## src/rtl/stream_serializer_if.sv

```systemverilog
// Valid/ready stream bundle shared by both sides of stream_serializer.
// The last sideband exists only when STREAM_SERIALIZER_LAST_EN is defined.
interface stream_serializer_if #(
  parameter int W = 8
);
  logic [W-1:0] data;
  logic         valid;
  logic         ready;
`ifdef STREAM_SERIALIZER_LAST_EN
  logic         last;

  modport master (output data, output valid, output last, input ready);
`else
  modport master (output data, output valid, input ready);
`endif
  // Word-side consumers never look at last, so the slave view omits it.
  modport slave  (input data, input valid, output ready);
endinterface

```

## src/rtl/stream_serializer.sv

```systemverilog
// Width down-converter: each DIN_WIDTH word leaves as RATIO DOUT_WIDTH slices, LSB first.
// Optional feature macro: STREAM_SERIALIZER_LAST_EN adds the last-slice flag on m_out.
//
// state  | meaning
// S_IDLE | no slice held, din_ready high
// S_BUSY | r_sr[DOUT_WIDTH-1:0] is a valid slice, r_cnt is its index
module stream_serializer #(
  parameter int DIN_WIDTH  = 32,
  parameter int DOUT_WIDTH = 8
) (
  input  logic                 i_clk,
  input  logic                 i_rst,
  stream_serializer_if.slave   s_in,
  stream_serializer_if.master  m_out
);

  localparam int RATIO = DIN_WIDTH / DOUT_WIDTH;
  localparam int CNT_W = (RATIO > 1) ? $clog2(RATIO) : 1;
  localparam logic [CNT_W-1:0] LAST_CNT = CNT_W'(RATIO - 1);

  typedef enum logic {
    S_IDLE = 1'b0,
    S_BUSY = 1'b1
  } state_t;

  state_t               r_state;
  state_t               w_state_nxt;
  logic [DIN_WIDTH-1:0] r_sr;
  logic [DIN_WIDTH-1:0] w_sr_nxt;
  logic [CNT_W-1:0]     r_cnt;
  logic [CNT_W-1:0]     w_cnt_nxt;

  logic w_busy;
  logic w_cnt_last;
  logic w_din_ready;
  logic w_in_xfer;
  logic w_out_xfer;

  assign w_busy     = (r_state == S_BUSY);
  assign w_cnt_last = (r_cnt == LAST_CNT);

  // Ready depends only on own state and downstream ready, never on s_in.valid.
  assign w_din_ready = ~i_rst & (~w_busy | (m_out.ready & w_cnt_last));
  assign w_in_xfer   = s_in.valid & w_din_ready;
  assign w_out_xfer  = w_busy & m_out.ready;

  always_ff @(posedge i_clk) begin
    if (i_rst) begin
      r_state <= S_IDLE;
      r_sr    <= '0;
      r_cnt   <= '0;
    end else begin
      r_state <= w_state_nxt;
      r_sr    <= w_sr_nxt;
      r_cnt   <= w_cnt_nxt;
    end
  end

  always_comb begin
    w_state_nxt = r_state;
    w_sr_nxt    = r_sr;
    w_cnt_nxt   = r_cnt;
    if (w_in_xfer) begin
      // Covers the back-to-back case: last slice leaves while the next word loads.
      w_state_nxt = S_BUSY;
      w_sr_nxt    = s_in.data;
      w_cnt_nxt   = '0;
    end else if (w_out_xfer) begin
      if (w_cnt_last) begin
        w_state_nxt = S_IDLE;
        w_cnt_nxt   = '0;
      end else begin
        w_sr_nxt  = r_sr >> DOUT_WIDTH;
        w_cnt_nxt = r_cnt + CNT_W'(1);
      end
    end
  end

  assign s_in.ready  = w_din_ready;
  assign m_out.data  = r_sr[DOUT_WIDTH-1:0];
  assign m_out.valid = w_busy;

`ifdef STREAM_SERIALIZER_LAST_EN
  assign m_out.last  = w_busy & w_cnt_last;
`endif

endmodule

```

## src/flat_wrapper.sv

```systemverilog
// flat-port wrapper written by rule: the top's interface ports become plain ports
module stream_serializer_flat 
#(
  parameter int DIN_WIDTH  = 32,
  parameter int DOUT_WIDTH = 8
)
  (i_clk, i_rst, s_in_data, s_in_valid, s_in_ready, m_out_data, m_out_valid, m_out_ready);
  stream_serializer_if #(.W((32))) s_in_i ();
  stream_serializer_if #(.W((8))) m_out_i ();
  input  logic i_clk;
  input  logic i_rst;
  input wire logic [$bits(s_in_i.data)-1:0] s_in_data;
  input wire logic [$bits(s_in_i.valid)-1:0] s_in_valid;
  output wire logic [$bits(s_in_i.ready)-1:0] s_in_ready;
  output wire logic [$bits(m_out_i.data)-1:0] m_out_data;
  output wire logic [$bits(m_out_i.valid)-1:0] m_out_valid;
  input wire logic [$bits(m_out_i.ready)-1:0] m_out_ready;
  assign s_in_i.data = s_in_data;
  assign s_in_i.valid = s_in_valid;
  assign s_in_ready = s_in_i.ready;
  assign m_out_data = m_out_i.data;
  assign m_out_valid = m_out_i.valid;
  assign m_out_i.ready = m_out_ready;
  stream_serializer #(.DIN_WIDTH(DIN_WIDTH), .DOUT_WIDTH(DOUT_WIDTH)) u_core (.i_clk(i_clk), .i_rst(i_rst), .s_in(s_in_i), .m_out(m_out_i));
endmodule
```

## config.mk

```make
export PLATFORM = asap7
export DESIGN_NAME = stream_serializer_flat
export DESIGN_NICKNAME = d
export VERILOG_FILES = /design/src/rtl/stream_serializer_if.sv /design/src/rtl/stream_serializer.sv /design/src/flat_wrapper.sv
export SDC_FILE = /design/constraint.sdc
export NUM_CORES = 1
export LEC_CHECK = 0
export ABC_CLOCK_PERIOD_IN_PS = 767
export BUFFER_PORTS_ARGS = -buffer_cell BUFx2_ASAP7_75t_R
export CELL_PAD_IN_SITES_DETAIL_PLACEMENT = 0
export CELL_PAD_IN_SITES_GLOBAL_PLACEMENT = 1
export CORE_UTILIZATION = 40
export CORNER = WC
export DETAILED_ROUTE_END_ITERATION = 12
export PLACE_DENSITY = 0.83
export SLEW_MARGIN = 10
export SYNTH_ARGS = -nofsm -noshare
export SYNTH_HDL_FRONTEND = slang
export SYNTH_SLANG_ARGS = --single-unit
```

## constraint.sdc

```tcl
# times in ps, capacitances in fF
create_clock -name i_clk -period 767 [get_ports i_clk]
set_clock_uncertainty 20 [all_clocks]
set_input_delay 38.35 -clock i_clk [delete_from_list [all_inputs] [get_ports i_clk]]
set_output_delay 38.35 -clock i_clk [all_outputs]
set_load 0.5 [all_outputs]
```

## asap7_excerpts/config.mk

```make
# From asap7/config.mk (excerpt)
# The design's config.mk overrides what is set with ?=.
export DONT_USE_CELLS          = *x1p*_ASAP7* *xp*_ASAP7*
export DONT_USE_CELLS          += SDF* ICG*
export IO_PLACER_H             ?= M4
export IO_PLACER_V             ?= M5
export PLACE_DENSITY ?= 0.60
export MIN_ROUTING_LAYER       ?= M2
export MIN_CLK_ROUTING_LAYER   ?= M4
export MAX_ROUTING_LAYER       ?= M7
```

## asap7_excerpts/tech.lef

```lef
# From asap7/lef/asap7_tech_1x_201209.lef (excerpt)
LAYER M2
  TYPE ROUTING ;
  DIRECTION HORIZONTAL ;
  WIDTH 0.018 ;
  PITCH 0.045 0.036 ;
END M2
LAYER M3
  TYPE ROUTING ;
  DIRECTION VERTICAL ;
  PITCH 0.036 ;
  WIDTH 0.018 ;
END M3
LAYER M4
  TYPE ROUTING ;
  DIRECTION HORIZONTAL ;
  PITCH 0.048 ;
  WIDTH 0.024 ;
END M4
LAYER M5
  TYPE ROUTING ;
  DIRECTION VERTICAL ;
  PITCH 0.048 ;
  WIDTH 0.024 ;
END M5
LAYER M6
  TYPE ROUTING ;
  DIRECTION HORIZONTAL ;
  PITCH 0.064 ;
  WIDTH 0.032 ;
END M6
LAYER M7
  TYPE ROUTING ;
  DIRECTION VERTICAL ;
  PITCH 0.064 ;
  WIDTH 0.032 ;
  TYPE ROUTING ;
  DIRECTION VERTICAL ;
END M7
# From asap7/lef/asap7sc7p5t_28_R_1x_220121a.lef (excerpt)
SITE asap7sc7p5t
  CLASS CORE ;
  SIZE 0.054 BY 0.270 ;
END asap7sc7p5t
```

## asap7_excerpts/setRC.tcl

```tcl
# From asap7/setRC.tcl (excerpt)
# kohm/um and fF/um, for estimates until the routed wires are extracted.
set_layer_rc -layer M2 -resistance 4.62311E-02 -capacitance 1.84542E-01
set_layer_rc -layer M3 -resistance 3.63251E-02 -capacitance 1.53955E-01
set_layer_rc -layer M4 -resistance 2.03083E-02 -capacitance 1.89434E-01
set_layer_rc -layer M5 -resistance 1.93005E-02 -capacitance 1.71593E-01
set_layer_rc -layer M6 -resistance 1.18619E-02 -capacitance 1.76146E-01
set_layer_rc -layer M7 -resistance 1.25311E-02 -capacitance 1.47030E-01
set_wire_rc -signal -resistance 3.23151E-02 -capacitance 1.73323E-01
set_wire_rc -clock -resistance 5.13971E-02 -capacitance 1.44549E-01
```

## asap7_excerpts/cells.lib

```liberty
/* An excerpt, not the whole library; the values are those that the flow read. It holds, for a
   selection of cell families, the type with the most instances after synthesis. It also covers part
   of the worst setup path after layout. Delay tables are given for some arcs of that path. The
   other tables are samples, cut to their first index points. Units and nominal conditions, the same
   in each file, are given once. Everything else is left out. */
/* asap7/lib/NLDM/asap7sc7p5t_AO_RVT_SS_nldm_211120.lib.gz */
library (asap7sc7p5t_AO_RVT_SS_nldm_211120) {
  delay_model : table_lookup;
  capacitive_load_unit (1,ff);
  leakage_power_unit : "1pW";
  time_unit : "1ps";
  voltage_unit : "1V";
  nom_temperature : 100;
  nom_voltage : 0.63;
  operating_conditions (PVT_0P63V_100C) {
    process : 1;
    temperature : 100;
    voltage : 0.63;
  }
  cell (AO31x2_ASAP7_75t_R) {
    area : 0.23328;
    leakage_power () {
      value : 2994.63;
    }
    pin (Y) {
      direction : output;
      function : "(A1 * A2 * A3) + (B)";
      max_capacitance : 92.16;
    }
    pin (A1) {
      direction : input;
      capacitance : 1.02485;
    }
    pin (A2) {
      direction : input;
      capacitance : 0.952211;
    }
    pin (A3) {
      direction : input;
      capacitance : 0.942882;
    }
    pin (B) {
      direction : input;
      capacitance : 0.85922;
    }
  }
}
/* asap7/lib/NLDM/asap7sc7p5t_INVBUF_RVT_SS_nldm_220122.lib.gz */
library (asap7sc7p5t_INVBUF_RVT_SS_nldm_211120) {
  lu_table_template (delay_template_7x7_x1) {
    variable_1 : input_net_transition;
    variable_2 : total_output_net_capacitance;
  }
  cell (BUFx5_ASAP7_75t_R) {
    area : 0.11664;
    pin (Y) {
      direction : output;
      function : "A";
      max_capacitance : 184.32;
      timing () {
        related_pin : "A";
        timing_sense : positive_unate;
        timing_type : combinational;
        cell_rise (delay_template_7x7_x1) {
          index_1 ("5, 10, 20, 40, 80, 160, 320");
          index_2 ("2.88, 5.76, 11.52, 23.04, 46.08, 92.16, 184.32");
          values ( \
            "28.4303, 33.251, 41.5896, 56.9853, 86.9638, 146.512, 265.344", \
            "30.1828, 34.9991, 43.3226, 58.7271, 88.7125, 148.28, 267.096", \
            "34.0403, 38.8452, 46.9671, 62.3633, 92.3516, 151.897, 270.726", \
            "41.3653, 46.1307, 54.3729, 69.5564, 99.6593, 159.125, 277.988", \
            "53.5547, 58.4828, 66.8508, 82.1981, 112.096, 171.504, 290.348", \
            "70.3586, 75.7065, 84.4135, 99.8449, 129.812, 189.369, 308.003", \
            "92.9818, 99.1185, 108.501, 124.484, 154.519, 213.86, 332.492" \
          );
        }
      }
    }
    pin (A) {
      direction : input;
      capacitance : 0.587514;
    }
  }
}
/* asap7/lib/NLDM/asap7sc7p5t_OA_RVT_SS_nldm_211120.lib.gz */
library (asap7sc7p5t_OA_RVT_SS_nldm_211120) {
  cell (OA21x2_ASAP7_75t_R) {
    area : 0.10206;
    leakage_power () {
      value : 2495.68;
    }
    pin (Y) {
      direction : output;
      function : "(A1 * B) + (A2 * B)";
      max_capacitance : 92.16;
    }
    pin (A1) {
      direction : input;
      capacitance : 0.513005;
    }
    pin (A2) {
      direction : input;
      capacitance : 0.542924;
    }
    pin (B) {
      direction : input;
      capacitance : 0.531608;
    }
  }
}
/* asap7/lib/NLDM/asap7sc7p5t_SEQ_RVT_SS_nldm_220123.lib */
library (asap7sc7p5t_SEQ_RVT_SS_nldm_220123) {
  lu_table_template (delay_template_7x7) {
    variable_1 : input_net_transition;
    variable_2 : total_output_net_capacitance;
  }
  power_lut_template (passive_power_template_7x1) {
    variable_1 : input_transition_time;
  }
  cell (DFFHQNx1_ASAP7_75t_R) {
    area : 0.2916;
    leakage_power () {
      value : 3148.24;
    }
    pin (QN) {
      direction : output;
      function : "IQN";
      max_capacitance : 46.08;
      timing () {
        related_pin : "CLK";
        timing_sense : non_unate;
        timing_type : rising_edge;
        cell_fall (delay_template_7x7) {
          index_1 ("5, 10, 20, 40, 80, 160, 320");
          index_2 ("0.72, 1.44, 2.88, 5.76, 11.52, 23.04, 46.08");
          values ( \
            "68.9433, 77.2515, 90.3294, 109.369, 140.568, 197.644, 309.42", \
            "70.7562, 79.0601, 92.1511, 111.196, 142.39, 199.458, 311.233", \
            "74.375, 82.6789, 95.7604, 114.813, 145.952, 203.077, 314.854", \
            "81.2066, 89.5065, 102.591, 121.647, 152.842, 209.916, 321.694", \
            "91.8459, 100.137, 113.216, 132.27, 163.476, 220.554, 332.333", \
            "106.723, 115.02, 128.135, 147.19, 178.431, 235.508, 347.295", \
            "127.73, 135.986, 149.019, 168.13, 199.333, 256.593, 368.331" \
          );
        }
      }
    }
    pin (CLK) {
      direction : input;
      capacitance : 0.446638;
      internal_power () {
        when : "(!D * !QN)";
        fall_power (passive_power_template_7x1) {
          index_1 ("5, 10");
          values ( \
            "0.451302, 0.449199" \
          );
        }
      }
    }
    pin (D) {
      direction : input;
      capacitance : 0.524726;
    }
    ff (IQN,IQNN) {
      clocked_on : "CLK";
      next_state : "!D";
    }
  }
}
/* asap7/lib/NLDM/asap7sc7p5t_SIMPLE_RVT_SS_nldm_211120.lib.gz */
library (asap7sc7p5t_SIMPLE_RVT_SS_nldm_211120) {
  cell (AND3x1_ASAP7_75t_R) {
    area : 0.08748;
    leakage_power () {
      value : 1507.8;
    }
    pin (Y) {
      direction : output;
      function : "(A * B * C)";
      max_capacitance : 46.08;
    }
    pin (A) {
      direction : input;
      capacitance : 0.548668;
    }
    pin (B) {
      direction : input;
      capacitance : 0.511133;
    }
    pin (C) {
      direction : input;
      capacitance : 0.510343;
    }
  }
}
```

# == Word-level counts from Yosys, hierarchy flattened ==
# Index checks and enable logic that the tools add are counted.
# word_totals
word_cells,25
out_inout_bits,10
regBits,35
# op_classes
n_addsub,1
eq_ne,2
n_reduce_logical,5
n_mux,7
bitwise_logic,7
# ops
operator,count
$mux W32,3
$and A1 B1 Y1,4
$reduce_and A2 Y1,2
$reduce_bool A2 Y1,2
$mux W1,3
$add A2 B1 Y2 const B,1
$eq A2 B2 Y1 const B,1
$mux W2,1
$ne A2 B2 Y1 const B,1
$not A1 Y1,2
$reduce_or A2 Y1,1
$or A1 B1 Y1,1

# == Depth between registers and ports, before layout ==
# depth
word_depth,7
ltp_mapped,6
depth_no_buf,4

# == Least setup slack after synthesis ==
# Ideal clock, no wire load.
# synth_timing
path_type,register to register
startpoint,reg u_core.r_cnt[0]
endpoint,reg u_core.r_sr[0]
synth_period_minus_slack_ps,344.3
path_buffers,2
setup_ps,28.3
stages_incl_launch_ff,7
t_arrival_ps,296.0
slack_ps,422.7
path_cell_list,DFFHQNx1 OR2x2 BUFx6f BUFx4f AO31x2 AOI22x1 OA21x2
# synth_between
elab_chain_cells,7
elab_cells_between_ends,9
cone_classes,eq/ne: 2; mux: 1; bitwise: 4; reduce/logical: 2
# synth_lines
item,line_no,rtl
"start, declared",stream_serializer.sv:30,logic [CNT_W-1:0] r_cnt;
"start signal, assigned",stream_serializer.sv:55,r_cnt <= w_cnt_nxt;
$eq A2 B2 Y1 (*),stream_serializer.sv:40,assign w_cnt_last = (r_cnt == LAST_CNT);
$and A1 B1 Y1,stream_serializer.sv:43,assign w_din_ready = ~i_rst & (~w_busy | (m_out.ready & w_cnt_last));
$or A1 B1 Y1,stream_serializer.sv:43,
$and A1 B1 Y1,stream_serializer.sv:43,
$and A1 B1 Y1,stream_serializer.sv:44,assign w_in_xfer = s_in.valid & w_din_ready;
$ne A2 B2 Y1 (no line) / $reduce_bool A2 Y1 (equally long branches),--,
$reduce_and A2 Y1 (no line),--,
"end signal, assigned",stream_serializer.sv:54,r_sr <= w_sr_nxt;
"end, declared",stream_serializer.sv:28,logic [DIN_WIDTH-1:0] r_sr;
# Every way passes the cells marked *; elsewhere a longest branch is shown, timed or not.
# A chain may end at the register's enable or synchronous reset.

# == Final worst setup path ==
# layout_timing
startpoint,reg u_core.r_cnt[0]
endpoint,out s_in_ready
# layout_between
elab_chain_cells,4
# layout_lines
item,line_no,rtl
$eq A2 B2 Y1,stream_serializer.sv:40,
$and A1 B1 Y1,stream_serializer.sv:43,
$or A1 B1 Y1,stream_serializer.sv:43,
$and A1 B1 Y1,stream_serializer.sv:43,
"end, declared",flat_wrapper.sv:14,output wire logic [$bits(s_in_i.ready)-1:0] s_in_ready;
# Every way passes these cells.

# == The excerpt's cells in the synthesized netlist ==
# synth_cell_usage
cell,count,total_area_um2
DFFHQNx1,35,10.206
AND3x1,35,3.062
OA21x2,33,3.368
AO31x2,25,5.832
BUFx5,1,0.117
other types (19),121,12.947
total,250,35.531

# == Cell delays on the worst setup path of the routed design ==
# With extracted wires. A load is pins plus wire; the timer also models wire resistance, so a delay can differ from the table's value at that load.
# layout_launch
path_type,register to output
launch_clock_arrival_ps,77.0
# layout_path_arcs
cell,arc,edge_in_out,wire_delay_in_ps,input_transition_ps,output_load_fF,arc_delay_ps
DFFHQNx1,CLK->QN,rise->fall,0.0,53.2,3.32,108.9
INVx1,A->Y,fall->rise,0.1,59.9,2.10,36.8
AO31x2,A2->Y,rise->rise,0.1,45.7,19.33,97.3
BUFx5,A->Y,rise->rise,4.5,153.6,37.96,113.4
AND2x2,B->Y,rise->rise,7.7,129.4,0.54,52.5
BUFx2,A->Y,rise->rise,0.0,16.9,0.72,26.1
# layout_capture
t_arrival_ps,524.6
required_ps,708.7
slack_ps,184.0

==> reports/metrics.csv <==
stage,metric,value,unit
finish,fin_nets,337,
clock_network,cts.sinks,35,
finish,num_antenna_cells,0,
synth,ys_types,24,
finish,multi_input_area,20.6,µm²
timing,worst_pin_slew,262,ps
worst_setup_path,slowest_stage,BUFx5,
synth,synth_flop_cell,DFFHQNx1,
synth,synthArstFlopShare,0,%
global_route,grt_overflow_total,0,
routing,wl_per_cell,1.87,µm
routing,wl,691,µm
worst_setup_path,arrival,525,ps
run_status,status,completed,
global_route,grt_max_degree,46,
finish,register_area,10.2,µm²
job,max_cap_viol_count,0,
timing,setup_violations,0,
worst_setup_path,rrSetupSlack,266,ps
die,core_area,86.3,µm²
power,p_leak,502,nW
timing,hold_viol_final,0,
placement,gp_congestion,0.519,
synth,synth_top_area_cell,DFFHQNx1,
die,die_h,11.4,µm
synth,syn_area_per_cell,0.142,µm²
synth,synth_warnings,1,
synth,synth-seq-area-share,28.7,%
clock_network,clk_path_buf_depth,2,
timing,tns,0,ps
routing,vias_per_cell,6.98,
worst_setup_path,cp.required,709,ps
clock_network,cts_root_buf,BUFx2,
synth,synth_nets,286,
timing,fin_crit_sh,76.0,%
finish,synthToLayoutAreaGrowth,15.0,%
timing,maxSlewViolCount,0,
clock_network,clkTransAtPathRegs,59,ps
synth,ys_seq_elements,35,
clock_network,cts_htree_levels,2,
worst_setup_path,worst_setup_path_end_kind,primary output,
global_route,grt_use_total,6.37,%
routing,drc_errors,0,
worst_setup_path,start_kind,register,
worst_setup_path,critPathMaxStageDelay,113,ps
timing,finalCriticalPeriod,583,ps
timing,hold_ws,11.2,ps
global_route,grt_pass1_wl,1.11,mm
timing,max_freq,1720,MHz
worst_setup_path,path_cells,INVx1 -> AO31x2 -> BUFx5 -> AND2x2 -> BUFx2,
placement,place.port_buffers,45,
clock_network,clock_latency,80,ps
die,initial_core_util,41.2,%
routing,drt-initial-drc-count,90,
worst_setup_path,cp_max_fo,45,
die,floorplan.die_area,131,µm²
finish,drive_above_1_share,52.0,%
routing,postRouteAntennaNets,0,
placement,dp_hpwl,435,µm
timing,slew_headroom,18.2,%
die,dieWidth,11.4,µm
power,p_per_area,2500,nW/µm²
synth,synth_area_leaders,"DFFHQNx1 (29%), AO31x2 (16%), AOI22x1 (9.8%)",
global_route,grt_pass1_vias,2370,
synth,synthCells,250,
die,num_io_pins,46,
finish,fill_cells,454,
clock_network,post-cts-setup-buffer-count,0,
clock_network,cts_tree,built,
worst_setup_path,path_class,reg2out,
routing,first_pass_iters,3,
worst_hold_path,hold_class,in2reg,
timing,rsz0062_at_grt,no,
clock_network,numCtsBuffers,5,
synth,synth_top_area_share,28.7,%
die,fp-row-count,34,
synth,synth_area,35.5,µm²
routing,via_count,2582,
power,vdd_ir_drop_max,1120,µV
kinds of logic after synthesis:
kind of cell           count (synthesis)  share of synthesized area (%)
AO/OA/AOI/OAI                         93                           40.5
AND/OR/NAND/NOR                       67                           17.6
buffers and inverters                 55                           13.2
flip-flops                            35                           28.7
repair_timing:
action | CTS | global route
hold buffers | 36 | 0
gates resized for setup | 0 | 0
endpoints found under the hold margin | 33 | 0
setup endpoints to repair | 0 | 0
critical path, delay by kind of cell (launching register included):
family	cells	cell delay, ps
and+or+nand+nor	1	52
buffers and inverters	3	176
DFF	1	109
AOI/OAI and AO/OA	1	97
layer usage:
metal	vias to the layer above	share of wire, %	routed length, µm	global-route usage (%)
M2	1409	45	310	15.8
M1	1033	-	-	-
M5	0	3.6	25	2.15
M7	-	0	0	0
M3	118	45	312	11.4
M6	0	0	0	0
M4	22	6.2	43	1.89
placed cells by master (no fill, tap or decap), drive strengths merged:
cell type  instances
BUF               93
AND4               1
OR2                1
OR4               24
AOI22             24
NAND2              1
OR3                2
AO21               2
AO31              25
NOR2               1
AOI211             8
AOI21              1
OA21              33
INV               14
DFFHQN            35
AND2               2
AND3              35
Yosys cell counts, types with 2 or more instances:
cell type / n
AO31x2: 25
INVx1: 12
AOI22x1: 24
BUFx2: 21
BUFx3: 6
BUFx4f: 6
AO21x1: 2
AND2x2: 2
OR3x1: 2
OA21x2: 33
DFFHQNx1: 35
AND3x1: 35
BUFx6f: 6
OR4x1: 24
AOI211x1: 8
per-stage QoR:
stage          instance area [µm²]  cells  worst slack [ps]  power, mW  utilization [%]
2_1_floorplan                 35.5    250               423     0.0657                -
3_3_place_gp                  37.2    326               278     0.0673             43.1
3_5_place_dp                  37.2    326               275     0.0673             43.1
4_1_cts                       40.9    370               185      0.102             47.4
5_1_grt                       40.9    370               160      0.105             47.4
6_report                      40.9    370               184      0.102             47.4
layout make-up:
type                       count  share of cell area [%]
sequential                    35                    25.0
timing repair buffer          85                    15.5
clock buffer                   8                    2.53
tap                           68                    4.85
multi-input combinational    160                    50.5
inverter                      14                    1.68
report_power, final:
part,leakage (nW),switching (mW),internal [mW]
logic,392,0.0112,0.0100
clock network,18.4,0.0150,0.0191
registers,91.7,0.00140,0.0449
total,502,0.0276,0.0740
flip-flops by register name, summed over array words and instances (netlist names):
signal              count
u_core.m_out.valid      1
u_core.r_cnt            2
u_core.r_sr            32
path summary, 6_finish.rpt:
| kind | from | depth (start not counted) | to |
|---|---|---|---|
| min | s_in_data[26] | 4 | u_core.r_sr[26] |
| max | u_core.r_cnt[0] | 5 | s_in_ready |
| max reg2reg | u_core.r_cnt[0] | 5 | u_core.r_sr[8] |
| min reg2reg | u_core.r_sr[31] | 2 | u_core.r_sr[31] |
(Power assumes the default switching activity.)
